<file path="src/rtl/drrip_duel_ctrl.sv">
// Set-dueling controller for DRRIP: classifies missing sets as leaders or followers,
// trains PSEL from leader misses and holds a registered insertion decision per fill.
module drrip_duel_ctrl #(
  parameter int unsigned INDEX_WIDTH       = 5,
  parameter int unsigned LEADER_BITS       = 2,
  parameter int unsigned PSEL_WIDTH        = 10,
  parameter int unsigned M                 = 2,
  parameter int unsigned BRRIP_COUNTER_LEN = 5
) (
  input  logic                    clk,
  input  logic                    rst,
  input  logic                    miss_valid,
  input  logic [INDEX_WIDTH-1:0]  miss_index,
  output logic                    miss_ready,
  input  logic                    fill_done,
  output logic                    sel_valid,
  output logic                    sel,
  output logic [M-1:0]            insert_rrpv,
  output logic [PSEL_WIDTH-1:0]   psel
);

  localparam logic [M-1:0]          RRPV_DISTANT = M'((2**M) - 1);
  localparam logic [M-1:0]          RRPV_LONG    = M'((2**M) - 2);
  localparam logic [PSEL_WIDTH-1:0] PSEL_MAX     = '1;
  localparam logic [PSEL_WIDTH-1:0] PSEL_INIT    = PSEL_WIDTH'((2**(PSEL_WIDTH-1)) - 1);

  typedef enum logic {
    IDLE = 1'b0,
    HOLD = 1'b1
  } state_e;

  state_e                       state_q, state_d;
  logic                         sel_d;
  logic [M-1:0]                 rrpv_d;
  logic [PSEL_WIDTH-1:0]        psel_d;
  logic [BRRIP_COUNTER_LEN-1:0] thr_q, thr_d;
  logic [LEADER_BITS-1:0]       idx_hi, idx_lo;
  logic                         is_srrip, is_brrip;

  // Leader classification compares the top K index bits against the bottom K.
  assign idx_hi   = LEADER_BITS'(miss_index >> (INDEX_WIDTH - LEADER_BITS));
  assign idx_lo   = LEADER_BITS'(miss_index);
  assign is_srrip = (idx_hi == idx_lo);
  assign is_brrip = (idx_hi == ~idx_lo);

  assign miss_ready = (state_q == IDLE);
  assign sel_valid  = (state_q == HOLD);

  always_comb begin
    state_d = state_q;
    sel_d   = sel;
    rrpv_d  = insert_rrpv;
    psel_d  = psel;
    thr_d   = thr_q;
    case (state_q)
      IDLE: begin
        if (miss_valid) begin
          state_d = HOLD;
          if (is_srrip)      sel_d = 1'b0;
          else if (is_brrip) sel_d = 1'b1;
          else               sel_d = psel[PSEL_WIDTH-1];
          // BRRIP inserts LONG only when the throttle sits at zero.
          if (sel_d) begin
            rrpv_d = (thr_q == '0) ? RRPV_LONG : RRPV_DISTANT;
            thr_d  = thr_q + BRRIP_COUNTER_LEN'(1);
          end else begin
            rrpv_d = RRPV_LONG;
          end
          if (is_srrip && (psel != PSEL_MAX)) psel_d = psel + PSEL_WIDTH'(1);
          if (is_brrip && (psel != '0))       psel_d = psel - PSEL_WIDTH'(1);
        end
      end
      HOLD: begin
        if (fill_done) state_d = IDLE;
      end
      default: state_d = IDLE;
    endcase
  end

  always_ff @(posedge clk) begin
    if (rst) begin
      state_q     <= IDLE;
      sel         <= 1'b0;
      insert_rrpv <= '0;
      psel        <= PSEL_INIT;
      thr_q       <= '0;
    end else begin
      state_q     <= state_d;
      sel         <= sel_d;
      insert_rrpv <= rrpv_d;
      psel        <= psel_d;
      thr_q       <= thr_d;
    end
  end

endmodule

</file>
<file path="config.mk">
export PLATFORM = ihp-sg13g2
export DESIGN_NAME = drrip_duel_ctrl
export DESIGN_NICKNAME = d
export VERILOG_FILES = /design/src/rtl/drrip_duel_ctrl.sv
export SDC_FILE = /design/constraint.sdc
export NUM_CORES = 1
export LEC_CHECK = 0
export BUFFER_PORTS_ARGS = -buffer_cell sg13g2_buf_2
export CELL_PAD_IN_SITES_DETAIL_PLACEMENT = 0
export CELL_PAD_IN_SITES_GLOBAL_PLACEMENT = 1
export CORE_UTILIZATION = 44
export DETAILED_ROUTE_END_ITERATION = 10
export GPL_ROUTABILITY_DRIVEN = 0
export PLACE_DENSITY = 0.77
export REMOVE_ABC_BUFFERS = 1
export SKIP_CTS_REPAIR_TIMING = 1
export SYNTH_ARGS = -nofsm -noshare
export SYNTH_HDL_FRONTEND = slang
export SYNTH_SLANG_ARGS = --single-unit
</file>
<file path="constraint.sdc">
create_clock -name clk -period 1.4 [get_ports clk]
set_input_delay 0.07 -clock clk [delete_from_list [all_inputs] [get_ports clk]]
set_output_delay 0.07 -clock clk [all_outputs]
set_load 0.005 [all_outputs]
</file>
<file path="ihp-sg13g2_excerpts/config.mk">
# From ihp-sg13g2/config.mk (excerpt)
# The design's config.mk overrides what is set with ?=.
export DONT_USE_CELLS += \
sg13g2_lgcp_1 \
sg13g2_sighold \
sg13g2_slgcp_1 \
sg13g2_dfrbp_2
export IO_PLACER_V ?= Metal2
export IO_PLACER_H ?= Metal3
export MIN_ROUTING_LAYER    ?= Metal2
export MAX_ROUTING_LAYER    ?= Metal5
</file>
<file path="ihp-sg13g2_excerpts/tech.lef">
# From ihp-sg13g2/lef/sg13g2_tech.lef (excerpt)
LAYER Metal1
  TYPE ROUTING ;
  DIRECTION HORIZONTAL ;
  PITCH 0.42 ;
  WIDTH 0.16 ;
END Metal1
LAYER Metal2
  TYPE ROUTING ;
  DIRECTION VERTICAL ;
  PITCH 0.48 ;
  WIDTH 0.20 ;
END Metal2
LAYER Metal3
  TYPE ROUTING ;
  DIRECTION HORIZONTAL ;
  PITCH 0.42 ;
  WIDTH 0.20 ;
END Metal3
LAYER Metal4
  TYPE ROUTING ;
  DIRECTION VERTICAL ;
  PITCH 0.48 ;
  WIDTH 0.20 ;
END Metal4
LAYER Metal5
  TYPE ROUTING ;
  DIRECTION HORIZONTAL ;
  PITCH 0.42 ;
  WIDTH 0.20 ;
END Metal5
# From ihp-sg13g2/lef/sg13g2_stdcell.lef (excerpt)
SITE CoreSite
  CLASS CORE ;
  SIZE 0.48 BY 3.78 ;
END CoreSite
</file>
<file path="ihp-sg13g2_excerpts/setRC.tcl">
# From ihp-sg13g2/setRC.tcl (excerpt)
# kohm/um and pF/um, for estimates until the routed wires are extracted.
set_layer_rc -layer Metal2 -resistance 2.53519E-03 -capacitance 1.69121E-04
set_layer_rc -layer Metal3 -resistance 1.54329E-03 -capacitance 1.82832E-04
set_layer_rc -layer Metal4 -resistance 6.31424E-04 -capacitance 1.66454E-04
set_layer_rc -layer Metal5 -resistance 6.84051E-04 -capacitance 8.57431E-05
set_wire_rc -signal -resistance 2.07259E-03 -capacitance 1.73072E-04
set_wire_rc -clock -resistance 2.48603E-03 -capacitance 1.44812E-04
</file>
<file path="ihp-sg13g2_excerpts/cells.lib">
/* Excerpt of the cell library that the flow read, with its values unchanged. Cells: for some kinds
   of gate, the type with the most total area after synthesis (run 1). It also covers part of the
   worst setup path after layout (run 1). Delay tables are given for some arcs of that path. Of an
   arc's conditions, only those that set its delay on the path are kept. The other tables are
   samples, cut to their first index points. Everything else is left out. */
/* ihp-sg13g2/lib/sg13g2_stdcell_typ_1p20V_25C.lib */
library (sg13g2_stdcell_typ_1p20V_25C) {
  delay_model : table_lookup;
  capacitive_load_unit (1,pf);
  leakage_power_unit : "1pW";
  time_unit : "1ns";
  voltage_unit : "1V";
  nom_temperature : 25;
  nom_voltage : 1.2;
  operating_conditions (sg13g2_stdcell_typ_1p20V_25C) {
    process : 1;
    temperature : 25;
    voltage : 1.2;
  }
  power_lut_template (POWER_7x7ds1) {
    variable_1 : input_transition_time;
    variable_2 : total_output_net_capacitance;
  }
  lu_table_template (TIMING_DELAY_7x7ds1) {
    variable_1 : input_net_transition;
    variable_2 : total_output_net_capacitance;
  }
  power_lut_template (passive_POWER_7x1ds1) {
    variable_1 : input_transition_time;
  }
  cell (sg13g2_dfrbpq_1) {
    area : 48.9888;
    cell_leakage_power : 510.516;
    pin (Q) {
      direction : "output";
      function : "IQ";
    }
    pin (CLK) {
      direction : "input";
      capacitance : 0.00276968;
      rise_capacitance : 0.00296935;
      fall_capacitance : 0.00253673;
      internal_power () {
        rise_power (passive_POWER_7x1ds1) {
          index_1 ("0.0186, 0.0966, 0.174");
          values ( \
            "0.0110468, 0.0106605, 0.0106869" \
          );
        }
      }
    }
    pin (D) {
      direction : "input";
      capacitance : 0.00141962;
      rise_capacitance : 0.00140953;
      fall_capacitance : 0.00142972;
    }
    pin (RESET_B) {
      direction : "input";
      capacitance : 0.00508666;
      rise_capacitance : 0.00509659;
      fall_capacitance : 0.00507838;
    }
    ff (IQ,IQN) {
      clear : "RESET_B'";
      clocked_on : "CLK";
      next_state : "D";
    }
  }
  cell (sg13g2_mux2_1) {
    area : 18.144;
    cell_leakage_power : 246.339;
    pin (X) {
      direction : "output";
      function : "(!S*A0)+(S*A1)";
      timing () {
        related_pin : "S";
        timing_sense : negative_unate;
        timing_type : combinational;
        when : "(A0 * !A1)";
        cell_rise (TIMING_DELAY_7x7ds1) {
          index_1 ("0.0186, 0.0966, 0.174, 0.3294, 0.6408, 1.263, 2.5074");
          index_2 ("0.001, 0.0234, 0.039, 0.0648, 0.108, 0.18, 0.3");
          values ( \
            "0.115562, 0.184804, 0.228487, 0.300162, 0.420002, 0.619189, 0.950864", \
            "0.148863, 0.218209, 0.261906, 0.333675, 0.453421, 0.652689, 0.984593", \
            "0.169573, 0.238893, 0.282511, 0.354227, 0.473924, 0.673092, 1.00505", \
            "0.198968, 0.268352, 0.312032, 0.383808, 0.503451, 0.702602, 1.03451", \
            "0.239616, 0.309238, 0.352924, 0.424786, 0.544443, 0.743686, 1.07545", \
            "0.291374, 0.361519, 0.405289, 0.477068, 0.596893, 0.796155, 1.12786", \
            "0.354329, 0.426147, 0.46997, 0.541779, 0.661602, 0.861093, 1.19323" \
          );
        }
      }
      internal_power () {
        related_pin : "S";
        rise_power (POWER_7x7ds1) {
          index_1 ("0.0186, 0.0966");
          index_2 ("0.001, 0.0234, 0.039");
          values ( \
            "0.00907677, 0.00945737, 0.00948487", \
            "0.00898543, 0.00934673, 0.00940513" \
          );
        }
      }
    }
    pin (A0) {
      direction : "input";
      capacitance : 0.00278055;
      rise_capacitance : 0.00282301;
      fall_capacitance : 0.00273808;
    }
    pin (A1) {
      direction : "input";
      capacitance : 0.00288461;
      rise_capacitance : 0.0029269;
      fall_capacitance : 0.00284232;
    }
    pin (S) {
      direction : "input";
      capacitance : 0.00505031;
      rise_capacitance : 0.00509659;
      fall_capacitance : 0.00500403;
    }
  }
  cell (sg13g2_nand2_1) {
    area : 7.2576;
    cell_leakage_power : 81.2456;
    pin (Y) {
      direction : "output";
      function : "!(A*B)";
    }
    pin (A) {
      direction : "input";
      capacitance : 0.00288593;
      rise_capacitance : 0.00292764;
      fall_capacitance : 0.00284422;
    }
    pin (B) {
      direction : "input";
      capacitance : 0.00297812;
      rise_capacitance : 0.00309603;
      fall_capacitance : 0.0028602;
    }
  }
  cell (sg13g2_or4_1) {
    area : 14.5152;
    pin (X) {
      direction : "output";
      function : "(A+B+C+D)";
      timing () {
        related_pin : "C";
        timing_sense : positive_unate;
        timing_type : combinational;
        cell_fall (TIMING_DELAY_7x7ds1) {
          index_1 ("0.0186, 0.0966, 0.174, 0.3294, 0.6408, 1.263, 2.5074");
          index_2 ("0.001, 0.0234, 0.039, 0.0648, 0.108, 0.18, 0.3");
          values ( \
            "0.166238, 0.252877, 0.294672, 0.356589, 0.454799, 0.615515, 0.882243", \
            "0.191865, 0.279143, 0.320768, 0.382448, 0.481033, 0.642073, 0.908289", \
            "0.213231, 0.301363, 0.343039, 0.405562, 0.50387, 0.664672, 0.931329", \
            "0.247228, 0.338341, 0.380683, 0.443769, 0.542969, 0.704174, 0.971078", \
            "0.297217, 0.393971, 0.437515, 0.501449, 0.600507, 0.762731, 1.03029", \
            "0.365647, 0.474943, 0.520786, 0.586176, 0.686071, 0.84759, 1.11574", \
            "0.463388, 0.592386, 0.643482, 0.712625, 0.816076, 0.978397, 1.24595" \
          );
        }
      }
    }
    pin (A) {
      direction : "input";
      capacitance : 0.00258785;
      rise_capacitance : 0.00260102;
      fall_capacitance : 0.00257468;
    }
    pin (B) {
      direction : "input";
      capacitance : 0.00249715;
      rise_capacitance : 0.00253225;
      fall_capacitance : 0.00246206;
    }
    pin (C) {
      direction : "input";
      capacitance : 0.00246439;
      rise_capacitance : 0.00251537;
      fall_capacitance : 0.00241342;
    }
    pin (D) {
      direction : "input";
      capacitance : 0.00238229;
      rise_capacitance : 0.00248657;
      fall_capacitance : 0.00227801;
    }
  }
}
</file>
## Word level (Yosys, flattened, before mapping)

Index checks and enable logic that the tools add are counted.

| storage, ports and cells | value |
|---|---|
| logic and storage cells | 32 |
| bits in read-only memories | 0 |
| bits of input ports | 9 |
| memories kept | 0 |
| bits in writable memories | 0 |
| output and inout bits | 15 |
| bits in registers | 19 |
| latch bits | 0 |

| operators by class | value |
|---|---|
| shift operators | 0 |
| $lt $le $gt $ge | 0 |
| $add $sub $neg | 3 |
| reductions and logical operators | 8 |
| multiplexer cells | 11 |
| divide/modulo/power cells | 0 |
| multiply operators | 0 |
| bitwise logic cells | 2 |
| eq/ne operators | 3 |

Operators by type and width:

| operator | count |
|---|---|
| $mux 10 | 2 |
| $add 10x1->10 const B | 1 |
| $ne 10x10->1 const B | 1 |
| $reduce_bool 10->1 | 1 |
| $sub 10x1->10 const B | 1 |
| $mux 1 | 8 |
| $reduce_and 3->1 | 2 |
| $add 5x1->5 const B | 1 |
| $logic_not 5->1 | 1 |
| $eq 2x2->1 | 2 |
| $logic_and 1x1->1 | 2 |
| $not 2->2 | 1 |
| $pmux 1 s2 | 1 |
| $reduce_and 2->1 | 1 |
| $reduce_bool 2->1 | 1 |
| $not 1->1 | 1 |

## Longest topological paths before layout

Gate-level depths: netlist (run 1).

| depth | value |
|---|---|
| depth in word-level cells | 7 |
| gate-level depth with buffers | 6 |
| mapped depth without buffers | 5 |

## Least setup slack after synthesis (run 1)

OpenSTA, ideal clock, no wires.

| timing | value |
|---|---|
| path type | register -> register |
| start point | register psel[4] |
| end point | register psel[8] |
| required time | 1.282 ns |
| data arrival time | 1.040 ns |
| path buffers | 1 |
| library setup time | 0.118 ns |
| stages on the path, launching flop included | 7 |
| clock period less this slack | 1.158 ns |
| setup slack | 0.242 ns |
| path through | dfrbpq_1 -> or4_1 -> or4_1 -> buf_4 -> a22oi_1 -> nor3_1 -> mux2_1 |

| between the ends | value |
|---|---|
| longest elaborated chain between the ends | 4 |
| elaborated cells between the ends (all ways) | 10 |
| those cells by class | 2 x add/sub; 1 x eq/ne; 2 x mux; 5 x reduce/logical |

RTL lines:

| item | RTL line | RTL |
|---|---|---|
| start: declaration | 19 | `output logic [PSEL_WIDTH-1:0] psel` |
| start signal: assignment | 91 | `psel <= psel_d;` |
| branches (longest 4 deep; another with $add 10x1->10) | n/a |  |

Parallel ways; which one is timed is not known. The select of a mux whose other input is x is not followed.
A chain may end at the register's enable or synchronous reset.

## Final worst setup path (run 1)

| timing | value |
|---|---|
| start point | register psel[8] |
| end point | register psel[8] |

The elaborated chain is that of the path after synthesis.

## Cells and area after synthesis (run 1), for the excerpt's cell types

Instances and area:

| library cell | count | area (µm²) |
|---|---|---|
| dfrbpq_1 | 19 | 930.8 |
| mux2_1 | 8 | 145.2 |
| nand2_1 | 20 | 145.2 |
| or4_1 | 4 | 58.1 |
| types not in the excerpt (25) | 94 | 934.3 |
| total | 145 | 2213.5 |

## Cell delays on the worst setup path of the routed design (run 1)

Loads are pin plus wire capacitance. Wire resistance can move a delay away from a plain table lookup.

| start of the path | value |
|---|---|
| path type | register -> register |
| clock arrival at the launching flip-flop | 0.1906 ns |

Arcs:

| library cell | pins | transitions | wire delay to the input (ns) | input transition (ns) | fanout | output load (pF) | cell delay (ns) |
|---|---|---|---|---|---|---|---|
| dfrbpq_1 | CLK->Q | rise->fall | 0.0000 | 0.0447 | 6 | 0.0268 | 0.2291 |
| or4_1 | A->X | fall->fall | 0.0003 | 0.0879 | 3 | 0.0113 | 0.2497 |
| or4_1 | C->X | fall->fall | 0.0001 | 0.0675 | 4 | 0.0208 | 0.2591 |
| buf_1 | A->X | fall->fall | 0.0002 | 0.1033 | 1 | 0.0072 | 0.1028 |
| a22oi_1 | A2->Y | fall->rise | 0.0001 | 0.0336 | 3 | 0.0125 | 0.1347 |
| nor3_1 | B->Y | rise->fall | 0.0001 | 0.1419 | 1 | 0.0069 | 0.0858 |
| mux2_1 | S->X | fall->rise | 0.0001 | 0.0607 | 1 | 0.0028 | 0.1391 |

| at the end point | value |
|---|---|
| data arrival time | 1.3920 ns |
| required time | 1.4777 ns |
| setup slack | 0.0858 ns |

==> reports/results.tsv, run 1 <==
stage	metric	value	unit
outcome	outcome	completed	
cts	clock net sink count	19	
critical_path	kind of critical path	reg2reg	
cts	Num CTS Buffers	5	
floorplanning	Tapcells	0	
floorplanning	core area	0.00480	mm^2
global_route	largest net degree at the start of global routing	9	
power_and_ir_drop	Comb power frac	0.188	
power_and_ir_drop	Psw	0.283	mW
detailed_routing	routed len/inst	21.5	um
power_and_ir_drop	Pleak	137	nW
cts	CTS Root Cell	buf_4	
cts	CTS tree	built	
power_and_ir_drop	Clock Power Share	0.204	
timing	Slew Viols, Final	0	
detailed_routing	DRC	0	
critical_path	Max FO, Critical Path	6	
final_layout	P&R area growth vs syn	23.2	%
cts	clock latency on the worst-skew pair	190	ps
cts	CTS Buffer Depth	2	
timing	Tmin final	1310	ps
final_layout	layout net count	214	
synthesis	register area share after synthesis	0.421	
detailed_routing	vias after detailed routing	1159	
final_layout	number of inserted diodes	0	
timing	period utilization	0.939	
min_path	Hold Crit Depth	3	
power_and_ir_drop	total power	1.28	mW
timing	Max Clock Skew	5.22	ps
synthesis	Syn. warnings	1	
timing	max-fanout violation count	0	
synthesis	Post-Syn Instances	145	
detailed_routing	top sig layer	Metal4	
timing	actual slew at the worst max-slew pin	321	ps
floorplanning	Die W	106	um
floorplanning	initial core utilization	0.461	
timing	Slew headroom	0.872	
synthesis	Seq cells post-synth	19	
critical_path	Reg2Reg Setup Slack	90	ps
detailed_routing	WL Metal3	1980	um
final_layout	non-filler cells, final	204	
min_path	Hold WC Path Type	in2reg	
final_layout	share of cells above drive strength 1	0.162	
detailed_routing	drt initial violations	96	
placed_design	placed cells	195	
critical_path	Setup crit end kind	register	
critical_path	CP required	1480	ps
power_and_ir_drop	PwrDens	469	mW/mm^2
min_path	hold path endpoint	sel_valid$_SDFF_PP0_	
floorplanning	Ports	24	
run	max cap viols	0	
critical_path	Worst setup SP type	register	
placed_design	dpl hpwl	3350	um
cts	H-tree lvl count	2	
global_route	Total GRT Usage	0.0584	
global_route	antenna violations before repair	0	
detailed_routing	WL Metal2	2260	um
synthesis	Post-Syn Area	0.00221	mm^2
global_route	first-pass GRT wire length	7210	um
timing	Setup violations, final	0	
timing	Hold Fails Final Rpt	0	
detailed_routing	final WL	4380	um
detailed_routing	antenna viol nets, final	0	
timing	f_max	761	MHz
floorplanning	Die Area	0.0112	mm^2
global_route	vias in the first global route	1220	
floorplanning	Rows	18	
power_and_ir_drop	Peak VDD IR	4.57	mV
critical_path	r2r startpoint	psel[8]$_SDFFE_PP1P_	
synthesis	Netlist cell types	29	
power_and_ir_drop	sw frac	0.221	
floorplanning	die extent in y	106	um
power_and_ir_drop	Int Power	0.997	mW
detailed_routing	DRT Pass-1 Iters	4	
critical_path	reg2reg end	psel[8]$_SDFFE_PP1P_	
synthesis	Mean Syn Cell Area	15.3	um^2
min_path	hold path startpoint	fill_done	
detailed_routing	Metal4 wire len	144	um
final_layout	FILL cells	290	
power_and_ir_drop	register share of total power	0.608	
detailed_routing	vias per cell	5.68	
global_route	GR Overflow Total	0	
cts	Reg clk slew, reported paths	40	ps
placed_design	# port buffers	22	
final_layout	post-layout util	0.568	
critical_path	CP arrival	1390	ps
critical_path	R2R cell count	6	
-- worst max path at each step --
stage	startpoint	endpoint	slack, ps	cells past startpoint
floorplan	psel[4]$_SDFFE_PP1P_	psel[8]$_SDFFE_PP1P_	210	5
global placement	psel[2]$_SDFFE_PP1P_	psel[7]$_SDFFE_PP1P_	140	5
detailed placement	psel[2]$_SDFFE_PP1P_	psel[7]$_SDFFE_PP1P_	130	5
CTS	psel[2]$_SDFFE_PP1P_	psel[7]$_SDFFE_PP1P_	100	5
global route	psel[8]$_SDFFE_PP1P_	psel[8]$_SDFFE_PP1P_	-5	6
finish	psel[8]$_SDFFE_PP1P_	psel[8]$_SDFFE_PP1P_	90	6
-- worst max-delay path, stage by stage (launching register included) --
cell	delay, ps
dfrbpq_1	230
or4_1	250
or4_1	260
buf_1	100
a22oi_1	130
nor3_1	90
mux2_1	140
-- synthesized netlist by cell type (all sizes together) --
library cell,count,area share
a221oi,7,0.046
a22oi,2,0.0098
tiehi,1,0.0033
inv,10,0.025
nor2,12,0.039
or3,2,0.011
xor2,2,0.013
nor4,6,0.030
a21o,1,0.0057
xnor2,4,0.026
nand2,22,0.075
nand4,7,0.034
dfrbpq,19,0.42
buf,5,0.027
nand2b,1,0.0041
or4,4,0.026
o21ai,3,0.012
nor3,3,0.012
nand3,6,0.025
or2,6,0.025
and2,3,0.012
nand3b,1,0.0057
a21oi,7,0.029
mux2,9,0.075
nor2b,2,0.0082
-- layer usage --
layer | global-route usage | vias to the layer above
Metal1 | - | 633
Metal2 | 0.144 | 496
Metal3 | 0.0950 | 30
Metal4 | 0 | 0
Metal5 | 0 | -
-- power groups by stage --
stage | logic, mW | clock network [mW] | registers, mW
5_1_grt | 0.270 | 0.291 | 0.784
3_5_place_dp | 0.238 | 0 | 0.786
4_1_cts | 0.240 | 0.270 | 0.778
2_1_floorplan | 0.144 | 0 | 0.785
6_report | 0.241 | 0.261 | 0.778
3_3_place_gp | 0.236 | 0 | 0.785
-- cells in the final DEF, fill, tap and decap left out, types with 4 or more instances in the layout --
| master | n |
|---|---|
| buf_2 | 23 |
| nand4_1 | 7 |
| a221oi_1 | 7 |
| or2_1 | 6 |
| inv_1 | 11 |
| nor2_1 | 12 |
| nand2_1 | 20 |
| nor4_1 | 6 |
| nand3_1 | 6 |
| a21oi_1 | 7 |
| dfrbpq_1 | 19 |
| tiehi | 19 |
| xnor2_1 | 4 |
| mux2_1 | 8 |
| buf_1 | 15 |
| buf_4 | 5 |
| or4_1 | 4 |
-- cell type report --
type / count / area [um^2] / area share
inverters: 10 / 54.4 / 0.0200
clock inverters: 1 / 5.44 / 0.00200
flip-flops and latches: 19 / 931 / 0.341
clock buffers: 5 / 72.6 / 0.0266
tie cells: 19 / 138 / 0.0506
repair buffers: 40 / 365 / 0.134
multi-input cells: 110 / 1160 / 0.426
-- logic make-up (layout without fill, tap and decap cells) --
logic type,count (synthesis),in the layout,synth area share
AO/OA/AOI/OAI,20,20,0.102
XOR/XNOR,6,6,0.0393
buffers and inverters,15,56,0.0516
flip-flops,19,19,0.421
multiplexers,9,9,0.0746
other,1,19,0.00328
AND/OR/NAND/NOR,75,75,0.308
-- registers in the layout, summed over array words and instances, names as in the netlist --
register / cells
insert_rrpv: 2
psel: 10
sel: 1
sel_valid: 1
thr_q: 5
-- through the flow --
stage                     hold WS, ps  setup TNS [ps]  instance area (um^2)  worst slack (ps)
after floorplan                   123               0                  2280               213
after global placement            274               0                  2610               139
after detailed placement          282               0                  2610               125
after CTS                        81.9               0                  2690               104
after global routing             89.0           -4.89                  2730             -4.89
final                            85.1               0                  2730              85.8
Note: power is estimated with default switching activity, not from simulation.
==> inputs of run 2 (changes only) <==
--- a/config.mk
+++ b/config.mk
@@ -8,10 +8,11 @@
 export BUFFER_PORTS_ARGS = -buffer_cell sg13g2_buf_2
 export CELL_PAD_IN_SITES_DETAIL_PLACEMENT = 0
 export CELL_PAD_IN_SITES_GLOBAL_PLACEMENT = 1
-export CORE_UTILIZATION = 44
+export CORE_ASPECT_RATIO = 1.4
+export CORE_UTILIZATION = 39
 export DETAILED_ROUTE_END_ITERATION = 10
 export GPL_ROUTABILITY_DRIVEN = 0
-export PLACE_DENSITY = 0.77
+export PLACE_DENSITY = 0.72
 export REMOVE_ABC_BUFFERS = 1
 export SKIP_CTS_REPAIR_TIMING = 1
 export SYNTH_ARGS = -nofsm -noshare
==> constraint.sdc (replaced) <==
create_clock -name clk -period 1.1 [get_ports clk]
set_input_delay 0.055 -clock clk [delete_from_list [all_inputs] [get_ports clk]]
set_output_delay 0.055 -clock clk [all_outputs]
set_load 0.005 [all_outputs]
==> reports/results.tsv, run 2 (synthesis results as in run 1) <==
stage	metric	value	unit	change
timing	Max Clock Skew	7.07	ps	+1.85 ps
power_and_ir_drop	Psw	0.380	mW	+34%
timing	actual slew at the worst max-slew pin	188	ps	-134 ps
final_layout	most frequent cells in the layout	buf_1, buf_2, nand2_1		
timing	Hold Fails Final Rpt	0		unchanged
floorplanning	Tapcells	0		unchanged
detailed_routing	routed len/inst	20.1	um	-6.7%
power_and_ir_drop	Peak VDD IR	5.12	mV	+12%
critical_path	Max FO, Critical Path	3		-3
floorplanning	Rows	23		+5
final_layout	share of cells above drive strength 1	0.183		+0.0208
timing	Setup violations, final	10		+10
placed_design	# port buffers	22		unchanged
final_layout	Largest Register	psel		
power_and_ir_drop	Pleak	164	nW	+20%
outcome	failing checks	setup timing		
timing	Slew headroom	0.925		+0.0533
global_route	first-pass GRT wire length	7600	um	+5.3%
timing	Slew Viols, Final	0		unchanged
power_and_ir_drop	PwrDens	562	mW/mm^2	+20%
min_path	Hold WC Path Type	in2reg		
floorplanning	Die W	98.7	um	-6.9%
detailed_routing	DRC	0		unchanged
global_route	Total GRT Usage	0.0576		-0.000795
global_route	largest net degree at the start of global routing	9		unchanged
detailed_routing	vias per cell	5.49		-3.4%
detailed_routing	antenna viol nets, final	0		unchanged
run	max cap viols	0		unchanged
floorplanning	die extent in y	124	um	+17%
final_layout	post-layout util	0.546		-0.0216
floorplanning	Ports	24		unchanged
cts	CTS Buffer Depth	2		unchanged
global_route	GR Overflow Total	0		unchanged
critical_path	kind of critical path	reg2reg		
cts	CTS tree	built		
final_layout	layout net count	251		+17%
cts	H-tree lvl count	2		unchanged
detailed_routing	vias after detailed routing	1323		+14%
critical_path	Worst setup SP type	register		
cts	clock net sink count	19		unchanged
placed_design	dpl hpwl	3900	um	+16%
final_layout	Top Registers	psel x10, thr_q x5, insert_rrpv x2		
final_layout	P&R area growth vs syn	36.0	%	
timing	f_max	805	MHz	+5.7%
final_layout	max FFs per register	10		unchanged
global_route	antenna violations before repair	0		unchanged
critical_path	CP required	1170	ps	-310 ps
power_and_ir_drop	Int Power	1.31	mW	+32%
floorplanning	Die Area	0.0122	mm^2	+9.2%
final_layout	commonest non-fill, non-tap cell in the layout	buf_1		
cts	Reg clk slew, reported paths	40	ps	about the same
critical_path	Setup crit end kind	register		
detailed_routing	final WL	4830	um	+10%
power_and_ir_drop	Clock Power Share	0.195		-0.009
power_and_ir_drop	sw frac	0.224		+0.00320
cts	clock latency on the worst-skew pair	190	ps	about the same
power_and_ir_drop	Comb power frac	0.224		+0.036
detailed_routing	drt initial violations	167		+74%
timing	worst setup margin	-143	ps	-229 ps
floorplanning	initial core utilization	0.402		-0.0592
timing	period utilization	1.13		+0.191
timing	Tmin final	1240	ps	-71.4 ps
final_layout	number of inserted diodes	0		unchanged
detailed_routing	DRT Pass-1 Iters	4		unchanged
cts	CTS Root Cell	buf_4		
outcome	outcome	finished with violations		
timing	total negative slack	-1110	ps	-1110 ps
cts	Num CTS Buffers	5		unchanged
power_and_ir_drop	total power	1.69	mW	+32%
timing	WHS	72.6	ps	-12.4 ps
global_route	vias in the first global route	1285		+5.3%
timing	RSZ-0062 raised after global routing	yes		
timing	max-fanout violation count	0		unchanged
critical_path	CP arrival	1310	ps	-80 ps
power_and_ir_drop	register share of total power	0.581		-0.027
floorplanning	core area	0.00551	mm^2	+15%
==> run 2: path summary, 6_finish.rpt <==
kind | from | slack [ps] | cells after the start | endpoint
worst max-delay path | psel[8]$_SDFFE_PP1P_ | -140 | 6 | psel[8]$_SDFFE_PP1P_
worst min-delay path | fill_done | 70 | 3 | sel_valid$_SDFF_PP0_
worst max register to register | psel[8]$_SDFFE_PP1P_ | -140 | 6 | psel[8]$_SDFFE_PP1P_
worst min register to register | insert_rrpv[1]$_SDFFE_PP0P_ | 300 | 2 | insert_rrpv[1]$_SDFFE_PP0P_
==> run 2: through the flow <==
step | std cells | setup slack, ps | cell area (um^2)
after floorplan | 158 | -86.5 | 2280
after global placement | 228 | -134 | 2840
after detailed placement | 228 | -157 | 2840
after CTS | 234 | -183 | 2920
after global routing | 241 | -213 | 3010
final | 241 | -143 | 3010
==> run 2: final cells by class <==
cell class | count | area (um^2)
clock inverter | 1 | 5.44
tie | 19 | 138
clock buffer | 5 | 72.6
timing repair buffer | 77 | 621
multi-input combinational | 110 | 1180
inverter | 10 | 54.4
sequential | 19 | 936
fill | 335 | 2500
==> run 2: critical path: stages, from the launching register on <==
cell,delay (ps)
dfrbpq_1,200
or4_1,230
or4_1,220
buf_2,100
a22oi_1,150
nor3_1,90
mux2_1,140
==> run 2: power by group through the flow <==
stage                     logic [mW]  clock network [mW]  registers, mW
after CTS                      0.363               0.342          0.980
final                          0.379               0.330          0.984
after global placement         0.357                   0          0.989
after detailed placement       0.362                   0          0.991
after global routing           0.421               0.369          0.987
after floorplan                0.183                   0          0.999
==> run 2: per-layer routing <==
metal   global-route usage  vias to the layer above  wire length [um]
Metal2               0.157                      572              2780
Metal1                   -                      709                 -
Metal5                   0                        -                 0
Metal3              0.0772                       42              1800
Metal4             0.00505                        0               253
==> inputs of run 3 (changes only) <==
==> constraint.sdc (replaced) <==
create_clock -name clk -period 1 [get_ports clk]
set_input_delay 0.05 -clock clk [delete_from_list [all_inputs] [get_ports clk]]
set_output_delay 0.05 -clock clk [all_outputs]
set_load 0.005 [all_outputs]
==> reports/results.tsv, run 3 (synthesis results as in run 1) <==
stage	metric	value	unit	change
timing	WHS	26.0	ps	-46.6 ps
critical_path	cell repeated most along the worst path	or4_1		
power_and_ir_drop	Peak VDD IR	5.67	mV	+11%
final_layout	layout net count	246		-2.0%
final_layout	Largest Register	psel		
final_layout	commonest non-fill, non-tap cell in the layout	buf_1		
cts	CTS tree	built		
placed_design	placed instance area	0.00285	mm^2	+0.38%
timing	worst setup margin	-260	ps	-117 ps
timing	actual slew at the worst max-slew pin	203	ps	+15.6 ps
placed_design	# port buffers	22		unchanged
power_and_ir_drop	PwrDens	618	mW/mm^2	+9.9%
final_layout	Top Registers	psel x10, thr_q x5, insert_rrpv x2		
cts	CTS Root Cell	buf_4		
final_layout	max FFs per register	10		unchanged
detailed_routing	antenna viol nets, final	0		unchanged
floorplanning	die extent in y	124	um	unchanged
floorplanning	core area	0.00551	mm^2	unchanged
detailed_routing	drt initial violations	116		-31%
timing	period utilization	1.26		+0.130
critical_path	CP required	1070	ps	-100 ps
final_layout	P&R area growth vs syn	36.2	%	
timing	Setup violations, final	10		unchanged
critical_path	slowest stage delay, CP	310	ps	+80 ps
timing	Slew headroom	0.919		-0.00623
floorplanning	Die Area	0.0122	mm^2	unchanged
final_layout	post-route cell area	0.00302	mm^2	+0.18%
timing	Tmin final	1260	ps	+16.7 ps
detailed_routing	DRC	0		unchanged
cts	Num CTS Buffers	5		unchanged
floorplanning	Ports	24		unchanged
detailed_routing	final WL	4720	um	-2.3%
placed_design	dpl hpwl	3780	um	-3.0%
cts	Reg clk slew, reported paths	40	ps	about the same
power_and_ir_drop	Pleak	167	nW	+1.7%
critical_path	Setup crit end kind	register		
critical_path	kind of critical path	reg2reg		
critical_path	Worst setup SP type	register		
global_route	vias in the first global route	1273		-0.93%
critical_path	crit-path cells	or4_1 > or4_1 > nand2_2 > a221oi_1 > mux2_1		
final_layout	number of inserted diodes	0		unchanged
global_route	first-pass GRT wire length	7590	um	-0.11%
timing	max-fanout violation count	0		unchanged
timing	RSZ-0062 raised after global routing	yes		
cts	clock latency on the worst-skew pair	190	ps	about the same
floorplanning	Die W	98.7	um	unchanged
global_route	Total GRT Usage	0.0572		-0.000344
cts	CTS Buffer Depth	2		unchanged
floorplanning	Rows	23		unchanged
critical_path	WP buf/inv	0		-1
global_route	largest net degree at the start of global routing	9		unchanged
final_layout	share of cells above drive strength 1	0.216		+0.0335
detailed_routing	routed len/inst	20.0	um	-0.27%
outcome	failing checks	setup timing		
floorplanning	Tapcells	0		unchanged
timing	Slew Viols, Final	0		unchanged
run	max cap viols	0		unchanged
global_route	GR Overflow Total	0		unchanged
floorplanning	initial core utilization	0.402		unchanged
detailed_routing	vias after detailed routing	1333		+0.76%
min_path	Hold WC Path Type	in2reg		
detailed_routing	vias per cell	5.65		+2.9%
min_path	Hold Crit Depth	2		-1
critical_path	R2R cell count	5		-1
critical_path	Largest delay share family, worst path	simple AND/OR/NAND/NOR gates		
timing	Max Clock Skew	3.94	ps	-3.13 ps
critical_path	CP arrival	1330	ps	+20 ps
critical_path	Crit path depth	5		-1
timing	f_max	794	MHz	-1.3%
timing	Hold Fails Final Rpt	0		unchanged
critical_path	Slowest cell on crit path	or4_1		
cts	clock net sink count	19		unchanged
final_layout	most frequent cells in the layout	buf_1, buf_2, nand2_1		
global_route	antenna violations before repair	0		unchanged
detailed_routing	DRT Pass-1 Iters	4		unchanged
outcome	outcome	finished with violations		
cts	H-tree lvl count	2		unchanged
critical_path	Max FO, Critical Path	8		+5
## run 3: changes by cell type in the layout (fill, tap and decap cells not counted)
cell / before / now
nor3_1: 3 / 1
buf_2: 30 / 31
nor3_2: 0 / 2
nor2b_2: 0 / 2
buf_8: 0 / 1
dfrbpq_2: 3 / 4
nor2b_1: 2 / 0
dfrbpq_1: 16 / 15
buf_1: 46 / 39
## run 3: stage by stage
stage | cells | setup slack (ps) | utilization | setup TNS, ps | power, mW
after floorplan | 158 | -187 | - | -1530 | 1.30
after global placement | 226 | -244 | 0.518 | -2260 | 1.50
after detailed placement | 226 | -268 | 0.518 | -2500 | 1.50
after CTS | 232 | -279 | 0.532 | -2470 | 1.86
after global routing | 236 | -335 | 0.547 | -2960 | 1.97
final | 236 | -260 | 0.547 | -2310 | 1.86
## run 3: layout make-up
class	count	area [um^2]
clock buffer	5	72.6
clock inverter	1	5.44
fill	325	2490
inverter	10	54.4
multi-input combinational	110	1200
sequential	19	938
tie	19	138
timing repair buffer	72	602
## run 3: layer usage
| layer | wire length, um | vias to the layer above | global-route usage |
|---|---|---|---|
| Metal4 | 149 | 2 | 0 |
| Metal5 | 6 | - | 0 |
| Metal1 | - | 697 | - |
| Metal2 | 2800 | 596 | 0.157 |
| Metal3 | 1760 | 38 | 0.0797 |
## run 3: path summary, 6_finish.rpt
| path | startpoint | to | slack [ps] |
|---|---|---|---|
| setup reg to reg | psel[0]$_SDFFE_PP1P_ | psel[2]$_SDFFE_PP1P_ | -260 |
| setup / recovery | psel[0]$_SDFFE_PP1P_ | psel[2]$_SDFFE_PP1P_ | -260 |
| hold reg to reg | insert_rrpv[1]$_SDFFE_PP0P_ | insert_rrpv[1]$_SDFFE_PP0P_ | 300 |
| hold / removal | rst | sel_valid$_SDFF_PP0_ | 30 |
## run 3: power by group
part / switching, mW / internal [mW]
Clock: 0.171 / 0.187
Sequential: 0.0281 / 1.06
Combinational: 0.215 / 0.208
